===== config.mk =====
export PLATFORM = ihp-sg13g2
export DESIGN_NAME = issue_queue_free_index_list_flat
export DESIGN_NICKNAME = d
export VERILOG_FILES = /design/src/rtl/issue_queue_free_index_list_if.sv /design/src/rtl/issue_queue_free_index_list.sv /design/src/flat_wrapper.sv
export SDC_FILE = /design/constraint.sdc
export NUM_CORES = 1
export LEC_CHECK = 0
export BUFFER_PORTS_ARGS = -buffer_cell sg13g2_buf_2
export CORE_MARGIN = 17
export CORE_UTILIZATION = 61
export CTS_CLUSTER_SIZE = 5
export DETAILED_ROUTE_END_ITERATION = 10
export PLACE_DENSITY = 0.8
export SYNTH_ARGS = -nofsm -noshare
export SYNTH_HDL_FRONTEND = slang
export SYNTH_SLANG_ARGS = --single-unit

===== constraint.sdc =====
create_clock -name clk -period 3.7 [get_ports clk]
set_clock_uncertainty 0.05 [all_clocks]
set_input_delay 0.37 -clock clk [delete_from_list [all_inputs] [get_ports clk]]
set_output_delay 0.37 -clock clk [all_outputs]
set_load 0.05 [all_outputs]

===== src/rtl/issue_queue_free_index_list_if.sv =====
// Allocation/release bundle between the issue-queue free index list and its callers.
interface issue_queue_free_index_list_if #(
  parameter int unsigned INDEX_WIDTH = 4,
  parameter int unsigned POP_WIDTH   = 2,
  parameter int unsigned PUSH_WIDTH  = 4
);
  logic                              refill;
  logic [POP_WIDTH-1:0]              pop;
  logic [POP_WIDTH*INDEX_WIDTH-1:0]  poppedData;
  logic [PUSH_WIDTH-1:0]             push;
  logic [PUSH_WIDTH*INDEX_WIDTH-1:0] pushedData;
  logic [INDEX_WIDTH:0]              count;
  logic                              ready;
  logic                              underflow;
  logic                              overflow;

  modport master (
    output refill, pop, push, pushedData,
    input  poppedData, count, ready, underflow, overflow
  );

  modport slave (
    input  refill, pop, push, pushedData,
    output poppedData, count, ready, underflow, overflow
  );
endinterface


===== src/rtl/issue_queue_free_index_list.sv =====
// Circular free list of issue-queue indices: multi-port pop/push, self-initialising to 0..SIZE-1.
module issue_queue_free_index_list #(
  parameter int unsigned SIZE           = 16,
  parameter int unsigned INDEX_WIDTH    = 4,
  parameter int unsigned POP_WIDTH      = 2,
  parameter int unsigned PUSH_WIDTH     = 4,
  parameter int unsigned INIT_PER_CYCLE = 4
) (
  input logic clk,
  input logic rst,
  issue_queue_free_index_list_if.slave bus
);
  localparam int unsigned CW          = INDEX_WIDTH + 1;
  localparam int unsigned RW          = CW + 2;
  localparam int unsigned INIT_CYCLES = SIZE / INIT_PER_CYCLE;

  typedef enum logic {INIT, READY} state_t;

  state_t                 state, state_next;
  logic [INDEX_WIDTH-1:0] mem [SIZE];
  logic [INDEX_WIDTH-1:0] head, tail;
  logic [INDEX_WIDTH-1:0] init_cnt;
  logic [INDEX_WIDTH-1:0] init_base;
  logic [CW-1:0]          count;
  logic                   underflow, overflow;
  logic                   init_last;
  logic [POP_WIDTH-1:0]   pop_grant;
  logic [PUSH_WIDTH-1:0]  push_accept;
  logic [INDEX_WIDTH-1:0] push_addr [PUSH_WIDTH];
  logic [RW-1:0]          pop_n, push_n;

  assign init_last = (state == INIT) && (init_cnt == INDEX_WIDTH'(INIT_CYCLES - 1));
  assign init_base = INDEX_WIDTH'(init_cnt * INDEX_WIDTH'(INIT_PER_CYCLE));

  always_comb begin
    state_next = state;
    if (bus.refill)     state_next = INIT;
    else if (init_last) state_next = READY;
  end

  // Ranks count requested bits (not grants); push room is judged after this cycle's pops.
  always_comb begin
    logic [RW-1:0] seen;
    logic [RW-1:0] base;
    seen           = '0;
    base           = '0;
    pop_n          = '0;
    pop_grant      = '0;
    bus.poppedData = '0;
    for (int unsigned i = 0; i < POP_WIDTH; i++) begin
      if (state == READY)
        bus.poppedData[i*INDEX_WIDTH +: INDEX_WIDTH] = mem[head + INDEX_WIDTH'(seen)];
      if (bus.pop[i]) begin
        if ((state == READY) && (seen < RW'(count))) begin
          pop_grant[i] = 1'b1;
          pop_n        = pop_n + RW'(1);
        end
        seen = seen + RW'(1);
      end
    end
    base        = RW'(count) - pop_n;
    seen        = '0;
    push_n      = '0;
    push_accept = '0;
    for (int unsigned j = 0; j < PUSH_WIDTH; j++) begin
      push_addr[j] = tail + INDEX_WIDTH'(seen);
      if (bus.push[j]) begin
        if ((state == READY) && ((base + seen) < RW'(SIZE))) begin
          push_accept[j] = 1'b1;
          push_n         = push_n + RW'(1);
        end
        seen = seen + RW'(1);
      end
    end
  end

  always_ff @(posedge clk or negedge rst) begin
    if (!rst) begin
      state     <= INIT;
      init_cnt  <= '0;
      head      <= '0;
      tail      <= '0;
      count     <= '0;
      underflow <= 1'b0;
      overflow  <= 1'b0;
    end else begin
      state <= state_next;
      if (bus.refill) begin
        init_cnt <= '0;
        head     <= '0;
        tail     <= '0;
        count    <= '0;
      end else if (state == INIT) begin
        init_cnt <= init_cnt + INDEX_WIDTH'(1);
        if (init_last) begin
          init_cnt <= '0;
          head     <= '0;
          tail     <= '0;
          count    <= CW'(SIZE);
        end
      end else begin
        head  <= head + INDEX_WIDTH'(pop_n);
        tail  <= tail + INDEX_WIDTH'(push_n);
        count <= count - CW'(pop_n) + CW'(push_n);
        if (|(bus.pop & ~pop_grant))    underflow <= 1'b1;
        if (|(bus.push & ~push_accept)) overflow  <= 1'b1;
      end
    end
  end

  always_ff @(posedge clk) begin
    if (!bus.refill) begin
      if (state == INIT) begin
        for (int unsigned k = 0; k < INIT_PER_CYCLE; k++)
          mem[init_base + INDEX_WIDTH'(k)] <= init_base + INDEX_WIDTH'(k);
      end else begin
        for (int unsigned j = 0; j < PUSH_WIDTH; j++)
          if (push_accept[j])
            mem[push_addr[j]] <= bus.pushedData[j*INDEX_WIDTH +: INDEX_WIDTH];
      end
    end
  end

  assign bus.count     = count;
  assign bus.ready     = (state == READY);
  assign bus.underflow = underflow;
  assign bus.overflow  = overflow;
endmodule


===== src/flat_wrapper.sv =====
// flat-port wrapper written by rule: the top's interface ports become plain ports
module issue_queue_free_index_list_flat 
#(
  parameter int unsigned SIZE           = 16,
  parameter int unsigned INDEX_WIDTH    = 4,
  parameter int unsigned POP_WIDTH      = 2,
  parameter int unsigned PUSH_WIDTH     = 4,
  parameter int unsigned INIT_PER_CYCLE = 4
)
  (clk, rst, bus_refill, bus_pop, bus_push, bus_pushedData, bus_poppedData, bus_count, bus_ready, bus_underflow, bus_overflow);
  issue_queue_free_index_list_if #(.INDEX_WIDTH(INDEX_WIDTH), .POP_WIDTH(POP_WIDTH), .PUSH_WIDTH(PUSH_WIDTH)) bus_i ();
  input logic clk;
  input logic rst;
  input wire logic [$bits(bus_i.refill)-1:0] bus_refill;
  input wire logic [$bits(bus_i.pop)-1:0] bus_pop;
  input wire logic [$bits(bus_i.push)-1:0] bus_push;
  input wire logic [$bits(bus_i.pushedData)-1:0] bus_pushedData;
  output wire logic [$bits(bus_i.poppedData)-1:0] bus_poppedData;
  output wire logic [$bits(bus_i.count)-1:0] bus_count;
  output wire logic [$bits(bus_i.ready)-1:0] bus_ready;
  output wire logic [$bits(bus_i.underflow)-1:0] bus_underflow;
  output wire logic [$bits(bus_i.overflow)-1:0] bus_overflow;
  assign bus_i.refill = bus_refill;
  assign bus_i.pop = bus_pop;
  assign bus_i.push = bus_push;
  assign bus_i.pushedData = bus_pushedData;
  assign bus_poppedData = bus_i.poppedData;
  assign bus_count = bus_i.count;
  assign bus_ready = bus_i.ready;
  assign bus_underflow = bus_i.underflow;
  assign bus_overflow = bus_i.overflow;
  issue_queue_free_index_list #(.SIZE(SIZE), .INDEX_WIDTH(INDEX_WIDTH), .POP_WIDTH(POP_WIDTH), .PUSH_WIDTH(PUSH_WIDTH), .INIT_PER_CYCLE(INIT_PER_CYCLE)) u_core (.clk(clk), .rst(rst), .bus(bus_i));
endmodule

===== ihp-sg13g2_excerpts/config.mk =====
# Excerpt of ihp-sg13g2/config.mk
# The design's config.mk overrides what is set with ?=.
export DONT_USE_CELLS += \
sg13g2_lgcp_1 \
sg13g2_sighold \
sg13g2_slgcp_1 \
sg13g2_dfrbp_2
export IO_PLACER_V ?= Metal2
export IO_PLACER_H ?= Metal3
export MIN_ROUTING_LAYER    ?= Metal2
export MAX_ROUTING_LAYER    ?= Metal5

===== ihp-sg13g2_excerpts/tech.lef =====
# Excerpt of ihp-sg13g2/lef/sg13g2_tech.lef
LAYER Metal2
  TYPE ROUTING ;
  DIRECTION VERTICAL ;
  PITCH 0.48 ;
  WIDTH 0.20 ;
END Metal2
LAYER Metal3
  TYPE ROUTING ;
  DIRECTION HORIZONTAL ;
  PITCH 0.42 ;
  WIDTH 0.20 ;
END Metal3
LAYER Metal4
  TYPE ROUTING ;
  DIRECTION VERTICAL ;
  PITCH 0.48 ;
  WIDTH 0.20 ;
END Metal4
LAYER Metal5
  TYPE ROUTING ;
  DIRECTION HORIZONTAL ;
  PITCH 0.42 ;
  WIDTH 0.20 ;
END Metal5
# Excerpt of ihp-sg13g2/lef/sg13g2_stdcell.lef
SITE CoreSite
  CLASS CORE ;
  SIZE 0.48 BY 3.78 ;
END CoreSite

===== ihp-sg13g2_excerpts/setRC.tcl =====
# Excerpt of ihp-sg13g2/setRC.tcl
# kohm/um and pF/um, for estimates until the routed wires are extracted.
set_layer_rc -layer Metal2 -resistance 2.53519E-03 -capacitance 1.69121E-04
set_layer_rc -layer Metal3 -resistance 1.54329E-03 -capacitance 1.82832E-04
set_layer_rc -layer Metal4 -resistance 6.31424E-04 -capacitance 1.66454E-04
set_layer_rc -layer Metal5 -resistance 6.84051E-04 -capacitance 8.57431E-05
set_wire_rc -signal -resistance 2.07259E-03 -capacitance 1.73072E-04
set_wire_rc -clock -resistance 2.48603E-03 -capacitance 1.44812E-04

===== ihp-sg13g2_excerpts/cells.lib =====
/* Parts of the Liberty data used for synthesis and timing (excerpt, values as in the source).
   Cells: for some kinds of gate, the type with the most total area after synthesis (run 1). Some
   cells of the worst setup path after synthesis (run 1) are included. Some of that path's arcs have
   their delay table, in full. Everything else is left out. */
/* ihp-sg13g2/lib/sg13g2_stdcell_typ_1p20V_25C.lib */
library (sg13g2_stdcell_typ_1p20V_25C) {
  delay_model : table_lookup;
  capacitive_load_unit (1,pf);
  leakage_power_unit : "1pW";
  time_unit : "1ns";
  voltage_unit : "1V";
  input_threshold_pct_fall : 50;
  input_threshold_pct_rise : 50;
  nom_temperature : 25;
  nom_voltage : 1.2;
  output_threshold_pct_fall : 50;
  output_threshold_pct_rise : 50;
  slew_lower_threshold_pct_fall : 20;
  slew_lower_threshold_pct_rise : 20;
  slew_upper_threshold_pct_fall : 80;
  slew_upper_threshold_pct_rise : 80;
  operating_conditions (sg13g2_stdcell_typ_1p20V_25C) {
    process : 1;
    temperature : 25;
    voltage : 1.2;
  }
  lu_table_template (TIMING_DELAY_7x7ds1) {
    variable_1 : input_net_transition;
    variable_2 : total_output_net_capacitance;
  }
  cell (sg13g2_a21oi_1) {
    area : 9.072;
    cell_leakage_power : 114.477;
    pin (Y) {
      direction : "output";
      function : "!((A1*A2)+B1)";
    }
    pin (A1) {
      direction : "input";
      capacitance : 0.00301392;
      rise_capacitance : 0.00298592;
      fall_capacitance : 0.00304192;
    }
    pin (A2) {
      direction : "input";
      capacitance : 0.00304949;
      rise_capacitance : 0.00309582;
      fall_capacitance : 0.00300316;
    }
    pin (B1) {
      direction : "input";
      capacitance : 0.00287829;
      rise_capacitance : 0.0029488;
      fall_capacitance : 0.00280779;
    }
  }
  cell (sg13g2_buf_1) {
    area : 7.2576;
    cell_leakage_power : 110.317;
    pin (X) {
      direction : "output";
      function : "A";
    }
    pin (A) {
      direction : "input";
      capacitance : 0.00226339;
      rise_capacitance : 0.00229273;
      fall_capacitance : 0.00223405;
    }
  }
  cell (sg13g2_dfrbpq_1) {
    area : 48.9888;
    cell_leakage_power : 510.516;
    pin (Q) {
      direction : "output";
      function : "IQ";
    }
    pin (CLK) {
      direction : "input";
      capacitance : 0.00276968;
      rise_capacitance : 0.00296935;
      fall_capacitance : 0.00253673;
    }
    pin (D) {
      direction : "input";
      capacitance : 0.00141962;
      rise_capacitance : 0.00140953;
      fall_capacitance : 0.00142972;
    }
    pin (RESET_B) {
      direction : "input";
      capacitance : 0.00508666;
      rise_capacitance : 0.00509659;
      fall_capacitance : 0.00507838;
    }
    ff (IQ,IQN) {
      clear : "RESET_B'";
      clocked_on : "CLK";
      next_state : "D";
    }
  }
  cell (sg13g2_mux2_1) {
    area : 18.144;
    cell_leakage_power : 246.339;
    pin (X) {
      direction : "output";
      function : "(!S*A0)+(S*A1)";
    }
    pin (A0) {
      direction : "input";
      capacitance : 0.00278055;
      rise_capacitance : 0.00282301;
      fall_capacitance : 0.00273808;
    }
    pin (A1) {
      direction : "input";
      capacitance : 0.00288461;
      rise_capacitance : 0.0029269;
      fall_capacitance : 0.00284232;
    }
    pin (S) {
      direction : "input";
      capacitance : 0.00505031;
      rise_capacitance : 0.00509659;
      fall_capacitance : 0.00500403;
    }
  }
  cell (sg13g2_nand4_1) {
    area : 10.8864;
    pin (Y) {
      direction : "output";
      function : "!(A*B*C*D)";
      timing () {
        related_pin : "B";
        timing_sense : negative_unate;
        timing_type : combinational;
        cell_fall (TIMING_DELAY_7x7ds1) {
          index_1 ("0.0186, 0.0966, 0.174, 0.3294, 0.6408, 1.263, 2.5074");
          index_2 ("0.001, 0.0234, 0.039, 0.0648, 0.108, 0.18, 0.3");
          values ( \
            "0.0712232, 0.249198, 0.371532, 0.573904, 0.912287, 1.4768, 2.41725", \
            "0.0971045, 0.281225, 0.404159, 0.607289, 0.945852, 1.51009, 2.45048", \
            "0.115536, 0.311595, 0.435433, 0.638403, 0.97753, 1.54208, 2.48256", \
            "0.142168, 0.366828, 0.495835, 0.701153, 1.0408, 1.60588, 2.54714", \
            "0.179651, 0.458491, 0.602686, 0.821321, 1.16821, 1.73442, 2.67545", \
            "0.235331, 0.597597, 0.774187, 1.02576, 1.4034, 1.98936, 2.93715", \
            "0.322433, 0.80121, 1.02814, 1.34115, 1.78887, 2.44142, 3.4374" \
          );
        }
      }
    }
    pin (A) {
      direction : "input";
      capacitance : 0.00287103;
      rise_capacitance : 0.00290247;
      fall_capacitance : 0.00283958;
    }
    pin (B) {
      direction : "input";
      capacitance : 0.00301034;
      rise_capacitance : 0.00310698;
      fall_capacitance : 0.00291369;
    }
    pin (C) {
      direction : "input";
      capacitance : 0.00302907;
      rise_capacitance : 0.00313842;
      fall_capacitance : 0.00291972;
    }
    pin (D) {
      direction : "input";
      capacitance : 0.00299934;
      rise_capacitance : 0.00312127;
      fall_capacitance : 0.00287742;
    }
  }
  cell (sg13g2_nor2_2) {
    area : 10.8864;
    pin (Y) {
      direction : "output";
      function : "!(A+B)";
      timing () {
        related_pin : "B";
        timing_sense : negative_unate;
        timing_type : combinational;
        cell_rise (TIMING_DELAY_7x7ds1) {
          index_1 ("0.0186, 0.0966, 0.174, 0.3294, 0.6408, 1.263, 2.5074");
          index_2 ("0.001, 0.0234, 0.039, 0.0648, 0.108, 0.18, 0.3");
          values ( \
            "0.0310609, 0.0993172, 0.144975, 0.219761, 0.344584, 0.552478, 0.899323", \
            "0.0515849, 0.133242, 0.179925, 0.255235, 0.380412, 0.588677, 0.935714", \
            "0.062146, 0.161613, 0.212425, 0.289809, 0.415365, 0.623506, 0.970105", \
            "0.0767924, 0.204997, 0.266687, 0.354271, 0.486423, 0.696637, 1.04305", \
            "0.0960221, 0.26652, 0.346924, 0.456857, 0.612191, 0.839146, 1.19266", \
            "0.121341, 0.34647, 0.454533, 0.599503, 0.797765, 1.07213, 1.46405", \
            "0.153764, 0.45101, 0.594452, 0.790402, 1.05603, 1.41106, 1.90204" \
          );
        }
      }
    }
    pin (A) {
      direction : "input";
      capacitance : 0.00580332;
      rise_capacitance : 0.0057576;
      fall_capacitance : 0.00584904;
    }
    pin (B) {
      direction : "input";
      capacitance : 0.00560432;
      rise_capacitance : 0.00575112;
      fall_capacitance : 0.00545751;
    }
  }
  cell (sg13g2_o21ai_1) {
    area : 9.072;
    cell_leakage_power : 126.64;
    pin (Y) {
      direction : "output";
      function : "!((A1+A2)*B1)";
    }
    pin (A1) {
      direction : "input";
      capacitance : 0.00337155;
      rise_capacitance : 0.00346418;
      fall_capacitance : 0.00327892;
    }
    pin (A2) {
      direction : "input";
      capacitance : 0.0033406;
      rise_capacitance : 0.00352754;
      fall_capacitance : 0.00315366;
    }
    pin (B1) {
      direction : "input";
      capacitance : 0.00320963;
      rise_capacitance : 0.00329962;
      fall_capacitance : 0.00311964;
    }
  }
}

Word-level counts from Yosys, hierarchy flattened --
Memory sizes are Yosys's and may differ from the RTL's. Index checks and enable logic that the tools add are counted.
Operators by class: add/subtract/negate cells 22, multipliers 0, div/mod/pow operators 0, order comparisons 6, equal/unequal tests 2, shift-type cells 0, muxes and demuxes 74, bitwise logic cells 6, reduce and logical (&&, ||, !) cells 17
Operators with widths (count):
- two-way mux 4 bit | 18
- two-way mux 5 bit | 9
- two-way mux 1 bit | 43
- less-than comparator 7 x 5 -> 1 bit (second input constant) | 4
- two-way mux 7 bit | 4
- OR reduction 4 bit | 5
- adder 4 bit | 4
- adder 7 bit | 2
- adder 5 x 1 -> 5 bit (second input constant) | 2
- adder 4 x 1 -> 4 bit | 2
- adder 4 x 1 -> 4 bit (second input constant) | 2
- adder 4 x 2 -> 4 bit (second input constant) | 2
- adder 7 x 1 -> 7 bit | 1
- adder 7 x 1 -> 7 bit (second input constant) | 1
- logical AND 1 bit | 7
- subtractor 5 x 7 -> 7 bit | 1
- adder 1 x 1 -> 2 bit (second input constant) | 3
- AND reduction 3 bit | 2
- adder 5 bit | 1
- less-than comparator 1 x 5 -> 1 bit | 1
- less-than comparator 1 x 5 -> 1 bit (first input constant) | 1
- subtractor 5 bit | 1
- bitwise AND 4 bit | 1
- equality test 4 x 2 -> 1 bit (second input constant) | 1
- other kinds (8) | 9
Word-level totals: register bits 20, latch bits 0, bits in writable memories 64, bits in read-only memories 0, memories 1
Memory list:
- u_core.mem | depth 16, bits a word 4, rd ports 2, clocked after memory_dff 0, write ports 4, RTL line issue_queue_free_index_list.sv:20 | logic [INDEX_WIDTH-1:0] mem [SIZE];

Depth between registers and ports, before layout --
Gate-level depths: netlist (run 1).
depth after elaboration 24, mapped depth 18, mapped depth without buffers 11

Worst setup path before layout (run 1) --
Ideal clock, no wire load.
path type reg2reg, start register u_core.count[2] (netlist: u_core.bus.count[2]), end register u_core.count[3] (netlist: u_core.bus.count[3]), library setup time 0.124 ns, arrival time 2.208 ns, data required time 3.526 ns, slack 1.318 ns, cell stages (with the launch flop) 17, clock period less this slack 2.382 ns, cell sequence dfrbpq_1 > buf_16 > or4_1 > buf_4 > a22oi_1 > and2_1 > buf_4 > nor2_2 > or4_1 > buf_2 > nor2_2 > a221oi_1 > buf_2 > mux2_2 > nand4_1 > and4_1 > or4_1
On the way: longest elaborated chain between the ends 24, elaborated cells between the ends (all ways) 36
RTL lines:
- start, declared | RTL line issue_queue_free_index_list.sv:24 | logic [CW-1:0] count;
- start signal, assigned | RTL line issue_queue_free_index_list.sv:99 | count <= CW'(SIZE);
- start signal, assigned | RTL line issue_queue_free_index_list.sv:104 | count <= count - CW'(pop_n) + CW'(push_n);
- parallel branches: the longest is 21 deep, another holds subtractor 5 x 7 -> 7 bit
- adder 5 bit * | RTL line issue_queue_free_index_list.sv:104
- two-way mux 5 bit * | RTL line issue_queue_free_index_list.sv:93 | end else if (state == INIT) begin
- two-way mux 5 bit * | RTL line issue_queue_free_index_list.sv:88 | if (bus.refill) begin
Every way passes the cells marked *. A chain may end at the register's enable or synchronous reset.

The excerpt's cells in the synthesized netlist (run 1) --
Instances and area:
- dfrbpq_1 | count 84, area of all instances 4115.1 sq um
- mux2_1 | count 222, area of all instances 4028.0 sq um
- buf_1 | count 88, area of all instances 638.7 sq um
- a21oi_1 | count 56, area of all instances 508.0 sq um
- o21ai_1 | count 56, area of all instances 508.0 sq um
- nand4_1 | count 10, area of all instances 108.9 sq um
- nor2_2 | count 5, area of all instances 54.4 sq um
- types not in the excerpt (36) | count 522, area of all instances 6259.2 sq um
- total | count 1043, area of all instances 16220.2 sq um

Slew, load and delay along the worst setup path after synthesis (run 1) --
Ideal clock, no wire load.
Launch: path type reg2reg, clock arrival at the launching flip-flop 0.0000 ns
Arcs:
- dfrbpq_1 | arc CLK to Q, edges rise to fall, input transition 0.0000 ns, fanout 2, output load 0.0668 pF, cell delay 0.2962 ns, output arrival 0.2962 ns
- buf_16 | arc A to X, edges fall to fall, input transition 0.2079 ns, fanout 10, output load 0.0305 pF, cell delay 0.1381 ns, output arrival 0.4343 ns
- or4_1 | arc B to X, edges fall to fall, input transition 0.0297 ns, fanout 1, output load 0.0036 pF, cell delay 0.1950 ns, output arrival 0.6293 ns
- buf_4 | arc A to X, edges fall to fall, input transition 0.0457 ns, fanout 7, output load 0.0200 pF, cell delay 0.0886 ns, output arrival 0.7179 ns
- a22oi_1 | arc B1 to Y, edges fall to rise, input transition 0.0310 ns, fanout 5, output load 0.0137 pF, cell delay 0.1373 ns, output arrival 0.8552 ns
- and2_1 | arc B to X, edges rise to rise, input transition 0.1534 ns, fanout 1, output load 0.0039 pF, cell delay 0.1263 ns, output arrival 0.9815 ns
- buf_4 | arc A to X, edges rise to rise, input transition 0.0329 ns, fanout 5, output load 0.0194 pF, cell delay 0.0936 ns, output arrival 1.0751 ns
- nor2_2 | arc B to Y, edges rise to fall, input transition 0.0371 ns, fanout 5, output load 0.0141 pF, cell delay 0.0434 ns, output arrival 1.1185 ns
- or4_1 | arc B to X, edges fall to fall, input transition 0.0609 ns, fanout 1, output load 0.0026 pF, cell delay 0.2018 ns, output arrival 1.3203 ns
- buf_2 | arc A to X, edges fall to fall, input transition 0.0408 ns, fanout 4, output load 0.0137 pF, cell delay 0.0886 ns, output arrival 1.4089 ns
- nor2_2 | arc B to Y, edges fall to rise, input transition 0.0348 ns, fanout 1, output load 0.0029 pF, cell delay 0.0415 ns, output arrival 1.4504 ns
- a221oi_1 | arc C1 to Y, edges rise to fall, input transition 0.0358 ns, fanout 1, output load 0.0026 pF, cell delay 0.0347 ns, output arrival 1.4850 ns
- buf_2 | arc A to X, edges fall to fall, input transition 0.0751 ns, fanout 4, output load 0.0193 pF, cell delay 0.1123 ns, output arrival 1.5974 ns
- mux2_2 | arc S to X, edges fall to rise, input transition 0.0437 ns, fanout 4, output load 0.0117 pF, cell delay 0.1564 ns, output arrival 1.7538 ns
- nand4_1 | arc B to Y, edges rise to fall, input transition 0.0455 ns, fanout 3, output load 0.0077 pF, cell delay 0.1343 ns, output arrival 1.8881 ns
- and4_1 | arc D to X, edges fall to fall, input transition 0.1232 ns, fanout 1, output load 0.0026 pF, cell delay 0.1294 ns, output arrival 2.0175 ns
- or4_1 | arc A to X, edges fall to fall, input transition 0.0251 ns, fanout 1, output load 0.0014 pF, cell delay 0.1902 ns, output arrival 2.2076 ns
End of the path: arrival time 2.2076 ns, data required time 3.5261 ns, slack 1.3184 ns

==> results.json, run 1 <==
{
  "start_kind": "flop",
  "critPathMaxFanout": 8,
  "drt_first_pass_iters": 5,
  "cp_data_arrival_time_ps": 3020,
  "chipWidth_um": 197,
  "diodes": 0,
  "p_sw_uw": 830,
  "num-fill-cells": 1263,
  "grtUsageTotal": 0.122,
  "yosys.area_share.xor_xnor": 0.0188,
  "tns_ps": 0,
  "gp_congestion": 0.546,
  "highest_layer": "Metal5",
  "cts_buffers": 17,
  "setup_violations": 0,
  "postCtsSetupBuffers": 0,
  "final_max_slew_viol_count": 0,
  "violations": "fanout limit",
  "design_area_sq_um": 17100,
  "wl_metal3_mm": 15.9,
  "synthMuxAreaShare": 0.344,
  "worstMarginPinSlew_ps": 775,
  "routed-wl-metal4_mm": 2.46,
  "max_freq_mhz": 346,
  "hpwl_mm": 28.5,
  "hp-class": "reg2reg",
  "start_util": 0.628,
  "slew_headroom": 0.691,
  "synthSimpleGateAreaFrac": 0.199,
  "worstSetupPathType": "reg2reg",
  "power.density_cell_area_nw_per_um2": 203,
  "final_layout_size_suffix_gt1_frac": 0.0762,
  "synth_compound_area_frac": 0.0959,
  "num_io_pins": 41,
  "cts_root_buffer": "buf_8",
  "synth.distinct_cells": 43,
  "die_y_um": 197,
  "end_kind": "flop",
  "area_growth_pct": 5.62,
  "cts_sinks": 84,
  "period_minus_slack_ps": 2890,
  "placed_area_sq_um": 16300,
  "num_rows": 42,
  "core_sq_um": 25800,
  "drv_fanout": 1,
  "yosysWarnings": 1,
  "ys.flop_type": "dfrbpq_1",
  "worst_slack_ps": 811,
  "metal2Wirelength_mm": 17.0,
  "wl_mm": 35.5,
  "grt_max_degree": 17,
  "design.die.area_sq_um": 38800,
  "pre_cts_ws_ps": 694,
  "yosys_register_bits": 84,
  "max_cap_violations": 0,
  "outcome": "finished with violations",
  "io_buffers": 40,
  "synth_comb_area_leader": "multiplexers",
  "antenna_found_initial": 0,
  "seqPwrFrac": 0.497,
  "via_per_inst": 7.04,
  "worstPathRequired_ps": 3830,
  "h-tree-depth": 4,
  "clkLatencyLatePin_ps": 300,
  "netlist_area_sq_um": 16200,
  "first_iter_violations": 670,
  "drc_errors": 0,
  "post-route-period-util": 0.781,
  "synthCells": 1043,
  "comb_power_share": 0.224,
  "tritoncts": "done",
  "rsz0062_at_grt": "no",
  "ctsHoldBuffers": 0,
  "first_global_vias": 7747,
  "intPower_mw": 2.64,
  "tapcell.inserted": 0,
  "grt-ovfl-total": 0,
  "finalHoldViolCount": 0,
  "path_clk_slew_ps": 30,
  "leakage_nw": 643,
  "avgSynthCellArea_sq_um": 15.6,
  "netSwitchingFraction": 0.239,
  "synth_seq_area_share": 0.254,
  "wl_per_cell_um": 31.8,
  "ant_nets": 0,
  "cts_buffer_depth": 2,
  "nNetsFinal": 1130,
  "clockPowerShare": 0.279,
  "vdd_drop_max_uv": 5780,
  "grt_pass1_wl_mm": 54.4,
  "cts_resized": 0,
  "vias": 7855,
  "design_power_total_mw": 3.47
}
-- placed cells by master (no fill, tap or decap), types with 12 or more instances in the layout --
master,n
mux2_1,222
dfrbpq_1,84
buf_1,77
nor2_1,69
tiehi,64
o21ai_1,56
a21oi_1,56
nand2_1,54
and2_1,51
mux4_1,40
buf_2,40
inv_1,37
nor2b_1,36
nand3_1,30
nand2b_1,30
nor3_1,19
buf_16,16
a221oi_1,13
a22oi_1,13
xnor2_1,12
a21o_1,12
-- worst max-delay path, cell delays in order, from the launching register on --
cell	delay [ps]
dfrbpq_1	200
buf_1	140
or2_1	170
o21ai_1	170
o21ai_1	90
a221oi_1	230
or3_1	230
and3_1	250
buf_1	260
mux2_1	240
nand2_1	150
nand3_1	370
mux2_1	220
-- Yosys cell counts (25+ instances only) --
| cell type | number | area share |
|---|---|---|
| mux2_1 | 222 | 0.25 |
| o21ai_1 | 56 | 0.031 |
| buf_1 | 88 | 0.039 |
| mux4_1 | 40 | 0.094 |
| buf_2 | 28 | 0.016 |
| nor2_1 | 69 | 0.031 |
| inv_1 | 25 | 0.0084 |
| nor2b_1 | 36 | 0.020 |
| dfrbpq_1 | 84 | 0.25 |
| and2_1 | 51 | 0.029 |
| nand2_1 | 54 | 0.024 |
| nand3_1 | 30 | 0.017 |
| nand2b_1 | 30 | 0.017 |
| a21oi_1 | 56 | 0.031 |
-- cells by family (layout without fill, tap and decap cells) --
kind of cell | after synthesis | count (layout)
multiplexers | 263 | 263
buffers and inverters | 164 | 173
AND/OR/NAND/NOR | 356 | 356
AO/OA/AOI/OAI | 154 | 154
XOR/XNOR | 21 | 21
other | 1 | 64
flip-flops | 84 | 84
-- per-layer routing --
layer,GRT usage,vias up
Metal5,0,-
Metal1,-,3825
Metal3,0.196,367
Metal2,0.297,3653
Metal4,0.00842,10
-- flip-flops by register name (all words and copies together) (netlist names) --
register,cells
u_core.bus.count,5
u_core.head,4
u_core.init_cnt,4
u_core.bus.overflow,1
u_core.tail,4
u_core.bus.underflow,1
u_core.bus.ready,1
u_core.mem,64
-- through the flow --
| step | utilization | hold slack [ps] | cells |
|---|---|---|---|
| after CTS | 0.663 | 237 | 1115 |
| after detailed placement | 0.632 | 227 | 1086 |
| final | 0.663 | 236 | 1115 |
| after global routing | 0.663 | 247 | 1115 |
| after floorplan | - | 236 | 1106 |
| after global placement | 0.632 | 222 | 1086 |
-- path summary, 6_finish.rpt --
path / from / to / slack, ps / cells after the start
min: u_core.bus.underflow / u_core.bus.underflow / 240 / 1
max: u_core.bus.count[2] / u_core.mem[1][3] / 810 / 12
min in group asynchronous: rst / u_core.init_cnt[1] / 290 / 1
min reg2reg: u_core.bus.underflow / u_core.bus.underflow / 240 / 1
max in group asynchronous: rst / u_core.tail[2] / 2790 / 3
max reg2reg: u_core.bus.count[2] / u_core.mem[1][3] / 810 / 12
-- area by class of cell --
class | instances | area (sq um) | share of cell area
multi-input combinational | 794 | 10700 | 0.623
sequential | 84 | 4120 | 0.240
timing repair buffer | 117 | 922 | 0.0538
clock buffer | 17 | 749 | 0.0437
tie | 64 | 464 | 0.0271
inverter | 27 | 151 | 0.00879
clock inverter | 12 | 65.3 | 0.00381
-- power groups by stage --
stage	clock network (mW)	registers, mW	logic, mW
global placement	0	1.72	0.751
global route	1.02	1.75	0.839
CTS	0.978	1.72	0.771
floorplan	0	1.66	0.622
finish	0.967	1.73	0.778
detailed placement	0	1.73	0.766
No activity file was read; power rests on OpenSTA's default activity.
==> inputs of run 2 (changes only) <==
==> constraint.sdc (replaced) <==
create_clock -name clk -period 2.7 [get_ports clk]
set_clock_uncertainty 0.05 [all_clocks]
set_input_delay 0.27 -clock clk [delete_from_list [all_inputs] [get_ports clk]]
set_output_delay 0.27 -clock clk [all_outputs]
set_load 0.05 [all_outputs]
==> run 2 against run 1 <==
The run still ends with fanout limit unresolved. Critical path depth down 1. First-iteration DRC count up 20%. Fmax up 15%. Core utilization up 1.4 points. Setup slack worse by 620 ps. Sequential cell count unchanged. Critical path type unchanged. Critical endpoint is now u_core.mem[14][1]. Largest cell class unchanged.
==> results.json, run 2 (synthesized netlist as in run 1, its figures left out) <==
{
  "path_depth": 11,
  "routed-wl-metal4_mm": 2.58,
  "regMostFlops": "u_core.mem",
  "num-fill-cells": 1263,
  "critPathMaxStageDelay_ps": 390,
  "via_per_inst": 7.01,
  "cp_data_arrival_time_ps": 2650,
  "final_max_slew_viol_count": 0,
  "cts_buffer_depth": 2,
  "max_cap_violations": 0,
  "ant_nets": 0,
  "first_iter_violations": 804,
  "rr_worst_depth": 11,
  "start_util": 0.628,
  "regArea_sq_um": 4120,
  "io_buffers": 40,
  "final_util": 0.677,
  "antenna_found_initial": 0,
  "crit_path_top_delay_cell": "nand3b_1",
  "drv_fanout": 1,
  "final_cell_mix": "mux2_1, buf_1, dfrbpq_1",
  "drt_first_pass_iters": 5,
  "post-route-period-util": 0.930,
  "wl_per_cell_um": 30.8,
  "cts_sinks": 84,
  "multiInputGateArea_sq_um": 10700,
  "wl_mm": 35.5,
  "num_rows": 42,
  "cts_root_buffer": "buf_8",
  "wl_metal3_mm": 15.5,
  "rsz0062_at_grt": "no",
  "worstSetupPathType": "reg2reg",
  "highest_layer": "Metal5",
  "design.die.area_sq_um": 38800,
  "hold_ws_ps": 104,
  "path_common_cell": "buf_1",
  "vdd_drop_max_uv": 3980,
  "power.density_cell_area_nw_per_um2": 273,
  "largest_reg_flops": 64,
  "gp_congestion": 0.509,
  "core_sq_um": 25800,
  "worstPathRequired_ps": 2840,
  "end_kind": "flop",
  "nNetsFinal": 1169,
  "final_common_cell": "mux2_1",
  "max_freq_mhz": 398,
  "hpwl_mm": 28.5,
  "path_clk_slew_ps": 30,
  "grt-ovfl-total": 0,
  "worst_r2r_endpoint": "u_core.mem[14][1]",
  "chipWidth_um": 197,
  "h-tree-depth": 4,
  "diodes": 0,
  "worstMarginPinSlew_ps": 640,
  "leakage_nw": 630,
  "tritoncts": "done",
  "cts_buffers": 17,
  "num_io_pins": 41,
  "start_kind": "flop",
  "outcome": "finished with violations",
  "grtUsageTotal": 0.123,
  "clkLatencyLatePin_ps": 300,
  "dp_cells": 1114,
  "tns_ps": 0,
  "reg2reg_from": "u_core.bus.count[0]",
  "slew_headroom": 0.745,
  "critPathMaxFanout": 8,
  "hp-class": "in2async",
  "violations": "fanout limit",
  "fin_cells": 1154,
  "period_minus_slack_ps": 2510,
  "grt_pass1_wl_mm": 55.0,
  "rrSetupSlack_ps": 190,
  "top_regs": "u_core.mem: 64 flops, u_core.bus.count: 5 flops",
  "first_global_vias": 7990,
  "finalHoldViolCount": 0,
  "grt_max_degree": 17,
  "tapcell.inserted": 0,
  "area_growth_pct": 7.83,
  "drc_errors": 0,
  "die_y_um": 197,
  "vias": 8094,
  "cp_cell_sequence": "buf_1 -> buf_1 -> nor2b_2 -> a21oi_1 -> a22oi_1 -> a21o_2 -> and2_1 -> nor2_1 -> o21ai_1 -> nand3b_1 -> mux2_1",
  "setup_violations": 0,
  "metal2Wirelength_mm": 17.4,
  "final_layout_size_suffix_gt1_frac": 0.0893,
  "path_buf_inv": 2,
  "cp_top_family": "compound AO/OA/AOI/OAI gates"
}
-- run 2: cell types whose count changed in the layout (fill, tap and decap cells not counted), sizes merged --
cell | before | now
buf | 134 | 173
-- run 2: layout make-up --
class,instances,share of cell area
inverters,27,0.00861
flip-flops and latches,84,0.235
repair buffers,156,0.0728
multi-input cells,794,0.610
clock inverters,12,0.00373
clock buffers,17,0.0428
tie cells,64,0.0266
-- run 2: where the power goes --
| group | switching (mW) | internal, mW |
|---|---|---|
| Combinational | 0.494 | 0.592 |
| Clock | 0.439 | 0.901 |
| Sequential | 0.207 | 2.14 |
-- run 2: how the worst max path moves through the flow --
stage,slack (ps),end,start
2_1_floorplan,320,u_core.bus.count[3],u_core.bus.count[2]
3_3_place_gp,170,u_core.mem[6][2],bus_pop[0]
3_5_place_dp,90,u_core.mem[5][2],bus_pop[0]
4_1_cts,180,u_core.mem[5][3],u_core.bus.count[3]
5_1_grt,30,u_core.mem[14][2],u_core.bus.count[0]
6_report,190,u_core.mem[14][1],u_core.bus.count[0]
-- run 2: worst register-to-register path, stage by stage, from the launching register on --
cell and delay [ps]:
dfrbpq_1 210, buf_1 140, buf_1 110, nor2b_2 90
a21oi_1 80, a22oi_1 250, a21o_2 230, and2_1 220
nor2_1 70, o21ai_1 330, nand3b_1 400, mux2_1 210
-- run 2: stage by stage --
stage,setup WS [ps],area (sq um),power [mW]
6_report,188,17500,4.77
4_1_cts,178,17400,4.77
3_5_place_dp,93.5,16600,3.42
3_3_place_gp,171,16600,3.39
2_1_floorplan,318,16700,3.12
5_1_grt,26.4,17500,4.96
-- run 2: routing by layer --
layer   up-vias  track usage
Metal1     3909            -
Metal2     3794        0.314
Metal3      387        0.189
Metal4        4      0.00239
Metal5        -            0
-- run 2: what timing repair did --
| item | in CTS | in global routing |
|---|---|---|
| hold buffers | 0 | 0 |
| setup endpoints to repair | 0 | 24 |
| setup buffers | 0 | 11 |
| gates resized for setup | 0 | 2 |
